<file path="src/rtl/router_pkg.sv">
// router_pkg: flit geometry and arbitration-mode encodings shared by the
// collective router's reduction path.
package router_pkg;

  localparam int VALID_BIT_POS = 81;
  localparam int LG_NUMPROCS   = 3;
  localparam int FLIT_W        = VALID_BIT_POS + 1;
  localparam int FLIT_CHILD_W  = FLIT_W + LG_NUMPROCS;

  localparam int ARB_FIXED = 0;
  localparam int ARB_RR    = 1;

  // Adds step to base and folds the result back into [0, modulus).
  // Callers only ever pass base and step below modulus, so one subtraction is enough.
  function automatic int wrap_add(input int base, input int step, input int modulus);
    int sum;
    sum = base + step;
    if (sum >= modulus) begin
      return sum - modulus;
    end else begin
      return sum;
    end
  endfunction

endpackage

</file>
<file path="src/rtl/reduction_tree_rr_if.sv">
// reduction_tree_rr_if: child-flit request bus plus the registered output
// handshake of the merge stage. The slave modport is the merge stage itself.
interface reduction_tree_rr_if
  import router_pkg::*;
#(
  parameter int FAN_IN = 6,
  parameter int SEL_W  = $clog2(FAN_IN)
);

  logic [FLIT_CHILD_W*FAN_IN-1:0] in_data;
  logic [FAN_IN-1:0]              in_valid;
  logic [FAN_IN-1:0]              in_avail;
  logic [FLIT_CHILD_W-1:0]        out_data;
  logic                           out_valid;
  logic                           out_ready;
  logic [SEL_W-1:0]               grant_idx;

  modport master (
    output in_data, in_valid, out_ready,
    input  in_avail, out_data, out_valid, grant_idx
  );

  modport slave (
    input  in_data, in_valid, out_ready,
    output in_avail, out_data, out_valid, grant_idx
  );

endinterface

</file>
<file path="src/rtl/rr_arbiter.sv">
// rr_arbiter: picks one requesting port per cycle, either lowest index first
// or round-robin from a rotating pointer. The pointer only moves on a grant.
module rr_arbiter
  import router_pkg::*;
#(
  parameter int FAN_IN   = 6,
  parameter int ARB_MODE = ARB_RR,
  localparam int SEL_W   = $clog2(FAN_IN)
) (
  input  logic              clk,
  input  logic              rst,
  input  logic [FAN_IN-1:0] req,
  input  logic              advance,
  output logic [FAN_IN-1:0] grant_onehot,
  output logic [SEL_W-1:0]  grant_idx
);

  logic [SEL_W-1:0] ptr_q;
  logic [SEL_W-1:0] ptr_d;
  logic [SEL_W-1:0] pick_s;
  logic             found_s;
  int               start_s;
  int               cand_s;

  // Fixed priority is a round-robin search that always starts at port 0.
  assign start_s = (ARB_MODE == ARB_RR) ? int'(ptr_q) : 0;
  assign found_s = |req;

  // Circular scan from start_s; walking backwards lets the nearest requester win.
  always_comb begin
    pick_s = '0;
    cand_s = 0;
    for (int k = FAN_IN - 1; k >= 0; k--) begin
      cand_s = wrap_add(start_s, k, FAN_IN);
      pick_s = req[cand_s] ? SEL_W'(cand_s) : pick_s;
    end
  end

  // A grant is only issued when the output stage can take the flit.
  always_comb begin
    grant_onehot = '0;
    if (advance && found_s) begin
      grant_onehot = FAN_IN'(1) << pick_s;
    end else begin
      grant_onehot = '0;
    end
  end

  assign grant_idx = pick_s;

  // Pointer moves past the granted port; it stays put on idle or stalled cycles.
  always_comb begin
    ptr_d = ptr_q;
    if (advance && found_s) begin
      ptr_d = SEL_W'(wrap_add(int'(pick_s), 1, FAN_IN));
    end else begin
      ptr_d = ptr_q;
    end
  end

  // Pointer register.
  always_ff @(posedge clk) begin
    if (rst) begin
      ptr_q <= '0;
    end else begin
      ptr_q <= ptr_d;
    end
  end

endmodule

</file>
<file path="src/rtl/reduction_tree_rr.sv">
// reduction_tree_rr: N-input child-flit merge stage. Each cycle one valid
// child flit is popped into a single registered output slot with
// valid/ready backpressure. A pop and a load can happen in the same cycle.
module reduction_tree_rr
  import router_pkg::*;
#(
  parameter int FAN_IN   = 6,
  parameter int ARB_MODE = ARB_RR,
  localparam int SEL_W   = $clog2(FAN_IN)
) (
  input  logic                  clk,
  input  logic                  rst,
  reduction_tree_rr_if.slave    bus
);

  logic [FLIT_CHILD_W-1:0] out_q;
  logic [FLIT_CHILD_W-1:0] out_d;
  logic                    out_valid_q;
  logic                    out_valid_d;
  logic [SEL_W-1:0]        grant_idx_q;
  logic [SEL_W-1:0]        grant_idx_d;

  logic                    can_load_s;
  logic                    advance_s;
  logic                    load_s;
  logic [FAN_IN-1:0]       grant_onehot_s;
  logic [SEL_W-1:0]        grant_sel_s;
  logic [FLIT_CHILD_W-1:0] sel_flit_s;

  // The slot can take a flit when it is empty or being emptied this cycle.
  // Reset masks every grant, so nothing is popped while rst is high.
  assign can_load_s = !out_valid_q || bus.out_ready;
  assign advance_s  = can_load_s && !rst;

  rr_arbiter #(
    .FAN_IN   (FAN_IN),
    .ARB_MODE (ARB_MODE)
  ) u_arb (
    .clk          (clk),
    .rst          (rst),
    .req          (bus.in_valid),
    .advance      (advance_s),
    .grant_onehot (grant_onehot_s),
    .grant_idx    (grant_sel_s)
  );

  assign load_s     = |grant_onehot_s;
  assign sel_flit_s = bus.in_data[int'(grant_sel_s)*FLIT_CHILD_W +: FLIT_CHILD_W];

  // Load a granted flit, otherwise clear the slot when its flit is accepted.
  // Under backpressure the slot holds.
  always_comb begin
    out_d       = out_q;
    out_valid_d = out_valid_q;
    grant_idx_d = grant_idx_q;
    if (load_s) begin
      out_d       = sel_flit_s;
      out_valid_d = 1'b1;
      grant_idx_d = grant_sel_s;
    end else if (out_valid_q && bus.out_ready) begin
      out_d       = '0;
      out_valid_d = 1'b0;
      grant_idx_d = grant_idx_q;
    end else begin
      out_d       = out_q;
      out_valid_d = out_valid_q;
      grant_idx_d = grant_idx_q;
    end
  end

  // Output slot register. Reset discards any flit that is being held.
  always_ff @(posedge clk) begin
    if (rst) begin
      out_q       <= '0;
      out_valid_q <= 1'b0;
      grant_idx_q <= '0;
    end else begin
      out_q       <= out_d;
      out_valid_q <= out_valid_d;
      grant_idx_q <= grant_idx_d;
    end
  end

  assign bus.in_avail  = grant_onehot_s;
  assign bus.out_data  = out_q;
  assign bus.out_valid = out_valid_q;
  assign bus.grant_idx = grant_idx_q;

endmodule

</file>
<file path="src/flat_wrapper.sv">
// flat-port wrapper written by rule: the top's interface ports become plain ports
module reduction_tree_rr_flat import router_pkg::*;
#(
  parameter int FAN_IN   = 6,
  parameter int ARB_MODE = ARB_RR,
  localparam int SEL_W   = $clog2(FAN_IN)
)
  (clk, rst, bus_in_data, bus_in_valid, bus_out_ready, bus_in_avail, bus_out_data, bus_out_valid, bus_grant_idx);
  reduction_tree_rr_if #(.FAN_IN(FAN_IN)) bus_i ();
  input  logic clk;
  input  logic rst;
  input wire logic [$bits(bus_i.in_data)-1:0] bus_in_data;
  input wire logic [$bits(bus_i.in_valid)-1:0] bus_in_valid;
  input wire logic [$bits(bus_i.out_ready)-1:0] bus_out_ready;
  output wire logic [$bits(bus_i.in_avail)-1:0] bus_in_avail;
  output wire logic [$bits(bus_i.out_data)-1:0] bus_out_data;
  output wire logic [$bits(bus_i.out_valid)-1:0] bus_out_valid;
  output wire logic [$bits(bus_i.grant_idx)-1:0] bus_grant_idx;
  assign bus_i.in_data = bus_in_data;
  assign bus_i.in_valid = bus_in_valid;
  assign bus_i.out_ready = bus_out_ready;
  assign bus_in_avail = bus_i.in_avail;
  assign bus_out_data = bus_i.out_data;
  assign bus_out_valid = bus_i.out_valid;
  assign bus_grant_idx = bus_i.grant_idx;
  reduction_tree_rr #(.FAN_IN(FAN_IN), .ARB_MODE(ARB_MODE)) u_core (.clk(clk), .rst(rst), .bus(bus_i));
endmodule
</file>
<file path="config.mk">
export PLATFORM = asap7
export DESIGN_NAME = reduction_tree_rr_flat
export DESIGN_NICKNAME = d
export VERILOG_FILES = /design/src/rtl/router_pkg.sv /design/src/rtl/reduction_tree_rr_if.sv /design/src/rtl/rr_arbiter.sv /design/src/rtl/reduction_tree_rr.sv /design/src/flat_wrapper.sv
export SDC_FILE = /design/constraint.sdc
export NUM_CORES = 1
export LEC_CHECK = 0
export BUFFER_PORTS_ARGS = -buffer_cell BUFx3_ASAP7_75t_R
export CAP_MARGIN = 30
export CORE_ASPECT_RATIO = 0.5
export CORE_MARGIN = 1
export CORE_UTILIZATION = 35
export CORNER = TC
export DETAILED_ROUTE_END_ITERATION = 12
export HOLD_SLACK_MARGIN = 2.0
export PLACE_DENSITY_LB_ADDON = 0.12
export SYNTH_ARGS = -nofsm -noshare
export SYNTH_HDL_FRONTEND = slang
export SYNTH_HIERARCHICAL = 1
export SYNTH_MINIMUM_KEEP_SIZE = 0
export SYNTH_SLANG_ARGS = --single-unit
</file>
<file path="constraint.sdc">
# times in ps, capacitances in fF
create_clock -name clk -period 673 [get_ports clk]
set_input_delay 67.3 -clock clk [delete_from_list [all_inputs] [get_ports clk]]
set_output_delay 67.3 -clock clk [all_outputs]
set_load 3 [all_outputs]
</file>
Yosys cells after proc, flatten, opt, wreduce, memory -nomap -nowiden
Cells that the tools add are included.

Order comparisons: 13. $add $sub $neg: 13. Shift-type cells: 2. $mul: 1. Mux-type cells: 36. Reduce and logical (&&, ||, !) cells: 9.

Operators by type and width (number): indexed part select 510 x 32 -> 85 bit (1); less-than comparator 32 x 5 -> 1 bit (second input constant) (6); 2-to-1 mux 32 bit (6); 2-to-1 mux 85 bit (2); subtractor 4 x 3 -> 5 bit (second input constant) (5); greater-or-equal comparator 4 x 3 -> 1 bit (second input constant) (6); 2-to-1 mux 3 bit (7); binary-select mux 1 bit (select 3 bit) (6); 2-to-1 mux 1 bit (14); OR reduction 6 bit (2); multiplier 3 x 7 -> 10 bit (second input constant) (1); adder 3 x 1 -> 4 bit (second input constant) (2); adder 3 x 2 -> 4 bit (second input constant) (2); adder 3 x 3 -> 4 bit (second input constant) (2); 2-to-1 mux 6 bit (1); left shift 1 x 3 -> 6 bit (first input constant) (1); subtractor 3 x 3 -> 4 bit (second input constant) (1); greater-or-equal comparator 3 bit (second input constant) (1); logical AND 1 bit (3); subtractor 3 bit (second input constant) (1); zero test 1 bit (2); nonzero test 2 bit (1); logical OR 1 bit (1).

Input bits: 519. Logic and storage cells: 78. Flip-flop bits (word level): 92. Output and inout bits: 95.

Longest topological paths before layout
Gate-level depths: netlist of run 1.

Depth in word-level cells: 16. Depth in mapped cells: 18. Depth with buffers taken out: 13.

Modules after synthesis
The synthesis of run 1 kept the hierarchy.

By module, submodules not included: reduction_tree_rr (seq. area each 25.952 um^2, cells each 1169, times used 1, area each 125.024 um^2); rr_arbiter (seq. area each 0.875 um^2, cells each 142, times used 1, area each 15.090 um^2).

Worst setup path after synthesis of run 1
OpenSTA, ideal clock, no wires.

Path kind: reg2reg. Start point: register u_core.u_arb.ptr_q[1]. End point: register u_core.out_q[82], in the netlist u_core/bus.out_data[82]. Clock period less this slack: 543.6 ps. Buffers on the path: 5. Slack: 129.4 ps. Cell stages (with the launch flop): 18. Required time: 666.6 ps. Library setup time: 6.4 ps. Arrival: 537.2 ps. Cells stage by stage: DFFHQNx1 BUFx8 OR3x1 OAI21x1 NAND2x1 AND5x1 OA31x2 AO221x1 BUFx6f NOR2x1 AND2x2 OR4x1 OR2x2 BUFx6f AND2x4 BUFx12f BUFx12f AO221x1.

Word-level cells in the longest chain between the ends: 16. Elaborated cells between the ends (all ways): 54. Those cells by class: 11 x add/sub; 1 x mul; 6 x order compare; 2 x shift; 32 x mux; 2 x reduce/logical.

RTL lines: start, declared (line rr_arbiter.sv:18) `logic [SEL_W-1:0] ptr_q;`; start signal, assigned (line rr_arbiter.sv:66) `ptr_q <= ptr_d;`; adder 3 x 3 -> 4 bit (line router_pkg.sv:17) `sum = base + step;`; subtractor 4 x 3 -> 5 bit or greater-or-equal comparator 4 x 3 -> 1 bit (tied branches) (line router_pkg.sv:19, router_pkg.sv:18); 2-to-1 mux 32 bit (line router_pkg.sv:18) `if (sum >= modulus) begin`; binary-select mux 1 bit (select 3 bit) (line rr_arbiter.sv:35) `pick_s = req[cand_s] ? SEL_W'(cand_s) : pick_s;`; 2-to-1 mux 1 bit (implied by the code) (2 in a row) (line rr_arbiter.sv:35); 2-to-1 mux 3 bit (5 in a row) (line rr_arbiter.sv:35); 2-to-1 mux 3 bit * (line rr_arbiter.sv:35); named net u_core.grant_sel_s[0] (line reduction_tree_rr.sv:27) `logic [SEL_W-1:0] grant_sel_s;`; left shift 1 x 3 -> 6 bit * (line rr_arbiter.sv:43) `grant_onehot = FAN_IN'(1) << pick_s;`; 2-to-1 mux 6 bit * (line rr_arbiter.sv:42) `if (advance && found_s) begin`; named net bus_in_avail[4] (line flat_wrapper.sv:15) `output wire logic [$bits(bus_i.in_avail)-1:0] bus_in_avail;`; OR reduction 6 bit * (line reduction_tree_rr.sv:47) `assign load_s = |grant_onehot_s;`; 2-to-1 mux 85 bit or nonzero test 2 bit (tied branches); end signal, assigned (line reduction_tree_rr.sv:78) `out_q <= out_d;`; end, declared (line reduction_tree_rr.sv:16) `logic [FLIT_CHILD_W-1:0] out_q;`.

Mark *: on every way through the listed nets, which the timed path passes. The rest lies on a longest branch. The select of a mux whose other input is x is not followed. A chain may end at the register's enable or synchronous reset.

Worst setup path in the final report of run 1
Start point: register u_core.u_arb.ptr_q[0]. End point: register u_core.out_q[67], in the netlist u_core/bus.out_data[67].

Word-level cells in the longest chain between the ends: 16. Elaborated cells between the ends (all ways): 54. Those cells by class: 11 x add/sub; 1 x mul; 6 x order compare; 2 x shift; 32 x mux; 2 x reduce/logical.

RTL lines (line): adder 3 x 3 -> 4 bit (router_pkg.sv:17); subtractor 4 x 3 -> 5 bit or greater-or-equal comparator 4 x 3 -> 1 bit (tied branches) (router_pkg.sv:19, router_pkg.sv:18); 2-to-1 mux 32 bit (router_pkg.sv:18); binary-select mux 1 bit (select 3 bit) (rr_arbiter.sv:35); 2-to-1 mux 1 bit (implied by the code) (2 in a row) (rr_arbiter.sv:35); 2-to-1 mux 3 bit (5 in a row) (rr_arbiter.sv:35); 2-to-1 mux 3 bit * (rr_arbiter.sv:35); named net u_core.grant_sel_s[0] (reduction_tree_rr.sv:27); branches (longest 4 deep; another with multiplier 3 x 7 -> 10 bit).

Mark *: on every way through the listed nets, which the timed path passes. The select of a mux whose other input is x is not followed.

==> flow_summary.toml, run 1 <==
[cts]
clk_pin_slew_ps = 18
clock-root-buffer = "BUFx8"
clk_latency_ps = 56
cts_tree = "done"
cts.htree.levels = 3
cts.repair.resized = 0
cts_max_path_buffers = 2
cts_hold_buf = 0
postCtsSetupRepairBufs = 0
cts.sink_count = 92
numCtsBuffers = 9

[layout]
layout-area-overhead-vs-synth_pct = 36.7
antenna-diode-count = 0
final_nets = 2349
drive_gt1_share_pct = 52.5
layout_commonest_cell = "BUFx3"
final_cell_mix = "629 x BUFx3, 272 x AND2x2, 265 x AO21x1, 99 x INVx1, 97 x NOR2x1"

[floorplan]
die_w_um = 30.3
initial_core_util_pct = 35.3
die-area_sq_um = 489
row_count = 52
core-area_sq_um = 397
die_h_um = 16.1
ioPinCount = 614

[synth]
synth_cell_types = 38
synth_top_cell_area_share_pct = 19.1
avgSynthCellArea_sq_um = 0.107
yosys.area.top_type = "DFFHQNx1"
ys_top_cells_by_area = "DFFHQNx1 19%, AND2x2 17%, AO21x1 17%"
synth-seq-cells = 92
dominantRegCellSynth = "DFFHQNx1"
synthesis.area_sq_um = 140
synth_nets = 1830
yosysSeqAreaShare_pct = 19.1
async_flop_share_pct = 0
syn_inst = 1311
yosysWarnings = 34

[setup_path]
critPathKind = "reg2reg"
r2r_slack_ps = 44
end_kind = "register"
worstPathMaxFanout = 86
r2r_start = "u_core/u_arb/ptr_q[0]"
worstRegToRegCells = 14
regToRegEndpoint = "u_core/bus.out_data[67]"
cp.arrival_ps = 681
cp-start-kind = "register"
required_ps = 725

[detailed_routing]
via_per_inst = 7.50
wl_per_cell_um = 2.79
vias = 14747
drt.antenna.violating_nets = 0
wl_um = 5490
wl_m4_um = 445
drt-initial-drc-count = 405
first_pass_iters = 4
wl_m2_um = 1850
drc = 0
wl_m3_um = 2370

[run_status]
violations = "max-slew violations"
outcome = "complete, but fails checks"

[flow_run]
max_cap_viol_count = 0

[timing]
fin_crit_sh_pct = 93.5
slew_violations = 41
rsz0062_at_grt = "false"
fin_worst_skew_ps = 3.03
slew_headroom_pct = -13.1
worst_slew_pin_slew_ps = 362
max_freq_mhz = 1590
tns_ps = 0
layout_min_cycle_time_ps = 629
setup_viol = 0
hold_viol_final = 0

[place]
routabilityCongestion = 0.616
dp_hpwl_um = 4270
io_buffers = 613

[global_route]
grt_pass1_wl_um = 7930
grt_max_degree = 105
gr-total-overflow = 0
grt_pass1_vias = 14214
grt_usage_pct = 13.1

[min_path]
hp-class = "in2reg"
hold_end = "u_core/u_arb/ptr_q[0]"
hold_depth = 2
hold_start = "rst"
## logic make-up after synthesis
| logic type | Yosys count | synth area share (%) |
|---|---|---|
| and+or+nand+nor | 496 | 31.1 |
| AOI/OAI and AO/OA | 487 | 37.9 |
| buffers and inverters | 233 | 11.5 |
| DFF | 92 | 19.1 |
| xor gates and xnor gates | 3 | 0.364 |
## critical path, cell delays in order, from the launching register on
cell      delay (ps)
DFFHQNx1          98
BUFx3             44
OR2x2             25
OA21x2            24
AO21x1            17
AND5x1            48
OA31x2            33
AO221x2           49
NOR2x1            26
AND2x2            26
OR4x1             52
OR2x2             34
BUFx10            39
AND3x1            36
AO221x1           31
## sequential cells by signal, summed over array words and instances, names as in the netlist
| name | cells |
|---|---|
| u_core/u_arb/ptr_q | 3 |
| u_core/bus.out_valid | 1 |
| u_core/bus.out_data | 85 |
| u_core/bus.grant_idx | 3 |
## Yosys cell counts (all sizes together), types with 8 or more instances
master and instances:
AND2 273, AND3 89, INV 102, OAI21 11
AO21 267, OA21 8, BUF 131, AO221 87
OA211 11, AO22 87, NOR2 97, DFFHQN 92
NAND2 15, OR3 10
## worst max-delay path by stage
stage               slack [ps]  cells after the start                       to             startpoint
floorplan                  129                     17  u_core/bus.out_data[82]  u_core/u_arb/ptr_q[1]
global placement            81                     14  u_core/bus.out_data[30]  u_core/u_arb/ptr_q[0]
detailed placement          74                     14  u_core/bus.out_data[33]  u_core/u_arb/ptr_q[0]
CTS                         70                     14  u_core/bus.out_data[33]  u_core/u_arb/ptr_q[0]
global route                32                     14  u_core/bus.out_data[70]  u_core/u_arb/ptr_q[0]
finish                      44                     14  u_core/bus.out_data[67]  u_core/u_arb/ptr_q[0]
## routing by layer
metal	global-route usage, %	vias to the layer above	part of all wire, %
M2	25.7	7408	34
M7	0	-	0
M1	-	5623	-
M4	4.27	606	8.1
M3	24.0	1106	43
M5	11.2	4	15
M6	0	0	0
## stage by stage
step                      instances  area [sq um]  hold slack [ps]  worst slack [ps]  util, %
after floorplan                1311           140             63.0               129        -
after global placement         1950           189             76.6              80.8     47.7
after detailed placement       1950           189             76.2              74.3     47.7
after CTS                      1965           192             26.4              69.6     48.3
after global routing           1965           192             26.4              31.6     48.3
final                          1965           192             30.8              44.0     48.3
## final cells by class
class	count	area, sq um
sequential	92	26.8
tap	131	3.82
clock buffer	13	2.36
fill	2287	205
clock inverter	2	0.175
inverter	102	4.55
multi-input combinational	986	97.3
timing repair buffer	639	56.5
Power of run 1 is left out: the tool's default activity adds up to more than one toggle a clock period on the data nets, which glitch-free logic cannot reach.
==> inputs of run 2 (changes only) <==
Settings changed: ABC_AREA from default to 1, SETUP_SLACK_MARGIN from default to 30.0.
==> run 2 against run 1 <==
The flow still finishes with violations (max-slew violations). Utilization down 2.2 points. Clock-buffer cell count is 2 higher. Non-clock buffer count is 20 higher. Synthesized cell count increased by 26%. Worst hold slack gained 13 ps. Worst setup slack got worse by 32 ps. Largest cell class unchanged. Final cell count rose by 20%. Register-to-register slack worse by 32 ps.
==> flow_summary.toml, run 2 <==
[run_status]
outcome = "complete, but fails checks"
violations = "max-slew violations"

[min_path]
hp-class = "in2reg"
hold_start = "bus_out_ready"

[floorplan]
row_count = 58
die_h_um = 17.8
core-area_sq_um = 496
initial_core_util_pct = 35.5
ioPinCount = 614
die-area_sq_um = 601
die_w_um = 33.7

[setup_path]
cp.arrival_ps = 709
required_ps = 721
worstPathCellList = "BUFx2 -> BUFx3 -> AOI21x1 -> NOR2x1 -> AND2x2 -> NOR2x2 -> INVx4 -> OAI21x1 -> NOR2x1 -> NOR2x2 -> INVx8 -> BUFx10 -> AND2x4 -> AOI21x1 -> NOR2x1 -> NOR2x1 -> AOI21x1"
critPathKind = "reg2reg"
setup.worst_path.start = "u_core/u_arb/ptr_q[0]"
critical_path.slowest_cell = "AND2x4"
r2r_start = "u_core/u_arb/ptr_q[0]"
worstPathMaxFanout = 98
end_kind = "register"
max_stage_delay_ps = 75
cp-start-kind = "register"
critPathMostFrequentCell = "NOR2x1"

[cts]
clk_pin_slew_ps = 18
numCtsBuffers = 9
clk_latency_ps = 58
cts_tree = "done"
clock-root-buffer = "BUFx8"
cts.sink_count = 92
cts.htree.levels = 3
cts_max_path_buffers = 2
cts_hold_buf = 0

[global_route]
grt_max_degree = 99
grt_pass1_vias = 15414
grt_usage_pct = 11.2
grt_pass1_wl_um = 8390
gr-total-overflow = 0

[detailed_routing]
drt-initial-drc-count = 157
via_per_inst = 6.52
drc = 0
drt.antenna.violating_nets = 0
wl_per_cell_um = 2.43
wl_um = 5710
first_pass_iters = 4
vias = 15363

[timing]
setup_slack_ps = 12.0
slew_violations = 58
fin_worst_skew_ps = 3.43
tns_ps = 0
fin_crit_sh_pct = 98.2
hold_viol_final = 0
max_freq_mhz = 1510
layout_min_cycle_time_ps = 661
slew_headroom_pct = -31.9
rsz0062_at_grt = "false"
setup_viol = 0
worst_slew_pin_slew_ps = 422
whs_ps = 43.9

[layout]
drive_gt1_share_pct = 36.3
layout-area-overhead-vs-synth_pct = 30.1
layout_commonest_cell = "NOR2x1"
largest_reg_flops = 85
antenna-diode-count = 0
final_nets = 2723
final_cell_mix = "649 x NOR2x1, 639 x BUFx3, 192 x OAI21x1, 171 x AOI21x1, 118 x INVx1"

[synth]
yosys.area.top_type = "NOR2x1"
yosysMostFrequentCell = "NOR2x1"
synth_compound_area_share_pct = 26.6
synth_comb_area_leader = "simple AND/OR/NAND/NOR gates"
yosysWarnings = 34
synth_xor_area_share_pct = 0
avgSynthCellArea_sq_um = 0.106
syn_inst = 1653
synthesis.area_sq_um = 176
synth_cell_types = 33
synth_fa_ha_area_share_pct = 0
synth-simple-area-share_pct = 47.3
ys_top_cells_by_area = "NOR2x1 32%, DFFHQNx1 15%, OAI21x1 13%"
synth_nets = 2172
dominantRegCellSynth = "DFFHQNx1"
yosysSeqAreaShare_pct = 15.3
async_flop_share_pct = 0
synth_top_cell_area_share_pct = 32.4
synth-seq-cells = 92
synth_commonest_cells = "650 x NOR2x1, 192 x OAI21x1, 171 x AOI21x1, 119 x INVx1, 104 x NAND2x1"

[place]
pre_cts_slack_ps = 29.5
routabilityCongestion = 0.592
io_buffers = 613
dp_hpwl_um = 4700

[flow_run]
max_cap_viol_count = 0
[run 2: critical path: cells and delay by family (launching register included)]
| kind | cells | cell delay [ps] |
|---|---|---|
| and+or+nand+nor | 8 | 240 |
| buffers and inverters | 5 | 132 |
| DFF | 1 | 73 |
| AOI/OAI and AO/OA | 4 | 70 |
[run 2: final timing paths]
path	to	slack, ps	cells after the start
hold / removal	u_core/bus.out_valid	44	3
hold reg to reg	u_core/bus.grant_idx[0]	53	1
setup / recovery	u_core/bus.out_data[63]	12	17
setup reg to reg	u_core/bus.out_data[63]	12	17
[run 2: per-stage QoR]
| step | utilization (%) | instance area, sq um | instances |
|---|---|---|---|
| 2_1_floorplan | - | 176 | 1653 |
| 6_report | 46.2 | 229 | 2355 |
| 3_5_place_dp | 45.5 | 225 | 2330 |
| 5_1_grt | 46.2 | 229 | 2355 |
| 4_1_cts | 45.9 | 227 | 2346 |
| 3_3_place_gp | 45.5 | 225 | 2330 |
[run 2: routing by layer]
| metal | vias up | routed length (um) | GRT usage (%) |
|---|---|---|---|
| M6 | 0 | 0 | 0 |
| M3 | 854 | 2610 | 21.8 |
| M1 | 6276 | - | - |
| M4 | 605 | 363 | 3.66 |
| M2 | 7628 | 1950 | 21.3 |
| M7 | - | 0 | 0 |
| M5 | 0 | 791 | 8.57 |
[run 2: layout make-up]
class	instances	area, sq um
clock buffer	15	2.10
clock inverter	1	0.0729
fill	2919	267
inverter	132	6.21
multi-input combinational	1309	130
sequential	92	26.9
tap	146	4.26
timing repair buffer	659	58.8
timing repair inverter	1	0.0875
[run 2: logic make-up (layout without fill, tap and decap cells)]
group | count (synthesis) | in the layout
AO/OA/AOI/OAI | 405 | 405
buffers and inverters | 252 | 808
flip-flops | 92 | 92
AND/OR/NAND/NOR | 904 | 904
[run 2: repair_timing]
item                       4_1_cts  5_1_grt
pin swaps                        0       14
hold endpoints to repair         0        0
resized for setup                1        9
cloned                           0        1
setup endpoints to repair       24       83
setup buffers                    0        8
Power of run 2 is left out for the same reason.
==> inputs of run 3 (changes only) <==
Settings changed: REMOVE_ABC_BUFFERS from default to 1.
==> run 3 against run 2 <==
The run now ends clean. Critical path depth rose by 2. Utilization fell by 0.18 points. Clock skew rose by 0.43 ps. Global-route usage fell by 0.18 points. Via count fell by 1.0%. Critical path type unchanged. Clock-buffer cell count fell by 3. Sequential share of layout area barely moved.
==> flow_summary.toml, run 3 (synthesized netlist as in run 2, its figures left out) <==
[cts]
clk_latency_ps = 57
cts_tree = "done"
cts_max_path_buffers = 2
cts.sink_count = 92
clk_pin_slew_ps = 18
cts.htree.levels = 3
clock-root-buffer = "BUFx8"
numCtsBuffers = 9

[place]
dp_hpwl_um = 4660
io_buffers = 613
placed_cell_area_sq_um = 225
routabilityCongestion = 0.596

[layout]
antenna-diode-count = 0
largest_reg_flops = 85
multi_input_comb_area_sq_um = 130
layout-area-overhead-vs-synth_pct = 29.6
regArea_sq_um = 26.9
final_nets = 2715
drive_gt1_share_pct = 36.0
num-fill-cells = 2886
layout_commonest_cell = "NOR2x1"
final_cell_area_sq_um = 228
final_cell_mix = "647 x NOR2x1, 633 x BUFx3, 192 x OAI21x1, 171 x AOI21x1, 118 x INVx1"
post-route-util_pct = 46.0

[min_path]
hold_depth = 3
hp-class = "in2reg"

[timing]
worst_slew_pin_slew_ps = 233
max_freq_mhz = 1630
layout_min_cycle_time_ps = 614
setup_viol = 0
slew_headroom_pct = 27.1
tns_ps = 0
slew_violations = 0
hold_viol_final = 0
whs_ps = 42.8
rsz0062_at_grt = "false"
fin_worst_skew_ps = 3.86
fin_crit_sh_pct = 91.3

[run_status]
outcome = "completed"

[setup_path]
r2r_slack_ps = 59
worstPathMaxFanout = 64
critPathKind = "reg2reg"
end_kind = "register"
cp-start-kind = "register"
cp.arrival_ps = 656
max_stage_delay_ps = 76
critical_path.slowest_cell = "DFFHQNx2"
required_ps = 715
worstRegToRegCells = 19
worstPathCellList = "BUFx3 -> OAI21x1 -> NOR2x1 -> OAI21x1 -> AOI21x1 -> NOR2x2 -> INVx4 -> AOI21x1 -> AOI21x1 -> INVx5 -> OAI21x1 -> NOR2x1 -> NOR2x2 -> NAND2x1 -> OAI21x1 -> BUFx10 -> NOR2x1 -> NOR2x1 -> AOI21x1"

[floorplan]
core-area_sq_um = 496
die_w_um = 33.7
ioPinCount = 614
die_h_um = 17.8
row_count = 58
die-area_sq_um = 601
initial_core_util_pct = 35.5

[detailed_routing]
wl_per_cell_um = 2.39
wl_um = 5600
drt-initial-drc-count = 218
drc = 0
drt.antenna.violating_nets = 0
vias = 15204
first_pass_iters = 4
via_per_inst = 6.49

[global_route]
grt_pass1_wl_um = 8250
grt_max_degree = 99
grt_usage_pct = 11.0
gr-total-overflow = 0
grt_pass1_vias = 15259

[flow_run]
max_cap_viol_count = 0
-- run 3: cell types whose count changed in the layout (fill, tap and decap cells not counted), moves of 2 or more --
cell / before / now
BUFx2: 5 / 2
AND2x2: 85 / 92
NOR2x1: 649 / 647
BUFx3: 639 / 633
BUFx10: 2 / 4
BUFx6f: 16 / 13
INVx4: 4 / 2
AND2x4: 8 / 1
NOR2x2: 9 / 11
-- run 3: repair_timing --
item | in CTS | in global routing
setup buffers | 0 | 0
resized for setup | 0 | 8
hold buffers | 0 | 0
setup endpoints to repair | 0 | 72
-- run 3: area by class of cell --
class | count | share of cell area (%)
Tap cell | 146 | 1.87
Clock buffer | 12 | 0.806
Inverter | 132 | 2.73
Timing Repair Buffer | 652 | 25.7
Sequential cell | 92 | 11.8
Multi-Input combinational cell | 1309 | 57.1
-- run 3: path summary, 6_finish.rpt --
kind	from	end
max	u_core/u_arb/ptr_q[1]	u_core/bus.out_data[38]
max reg2reg	u_core/u_arb/ptr_q[1]	u_core/bus.out_data[38]
min	bus_out_ready	u_core/bus.out_valid
min reg2reg	u_core/bus.grant_idx[0]	u_core/bus.grant_idx[0]
-- run 3: worst max-delay path: cells and delay by family (launching register included) --
kind	cells	cell delay, ps
simple gates	7	176
flops	1	76
buf+inv	4	123
compound gates	8	175
-- run 3: metal layers --
layer  wire (um)  track usage (%)
M2          1810             20.2
M3          2620             22.0
M4           351             3.26
M5           829             9.03
M6             0                0
M7             0                0
-- run 3: through the flow --
| step | setup slack, ps | instances |
|---|---|---|
| 3_5_place_dp | 55.0 | 2330 |
| 2_1_floorplan | -2110 | 1533 |
| 5_1_grt | 34.5 | 2343 |
| 4_1_cts | 51.2 | 2342 |
| 6_report | 58.6 | 2343 |
| 3_3_place_gp | 60.5 | 2330 |
Power of run 3 is left out for the same reason.
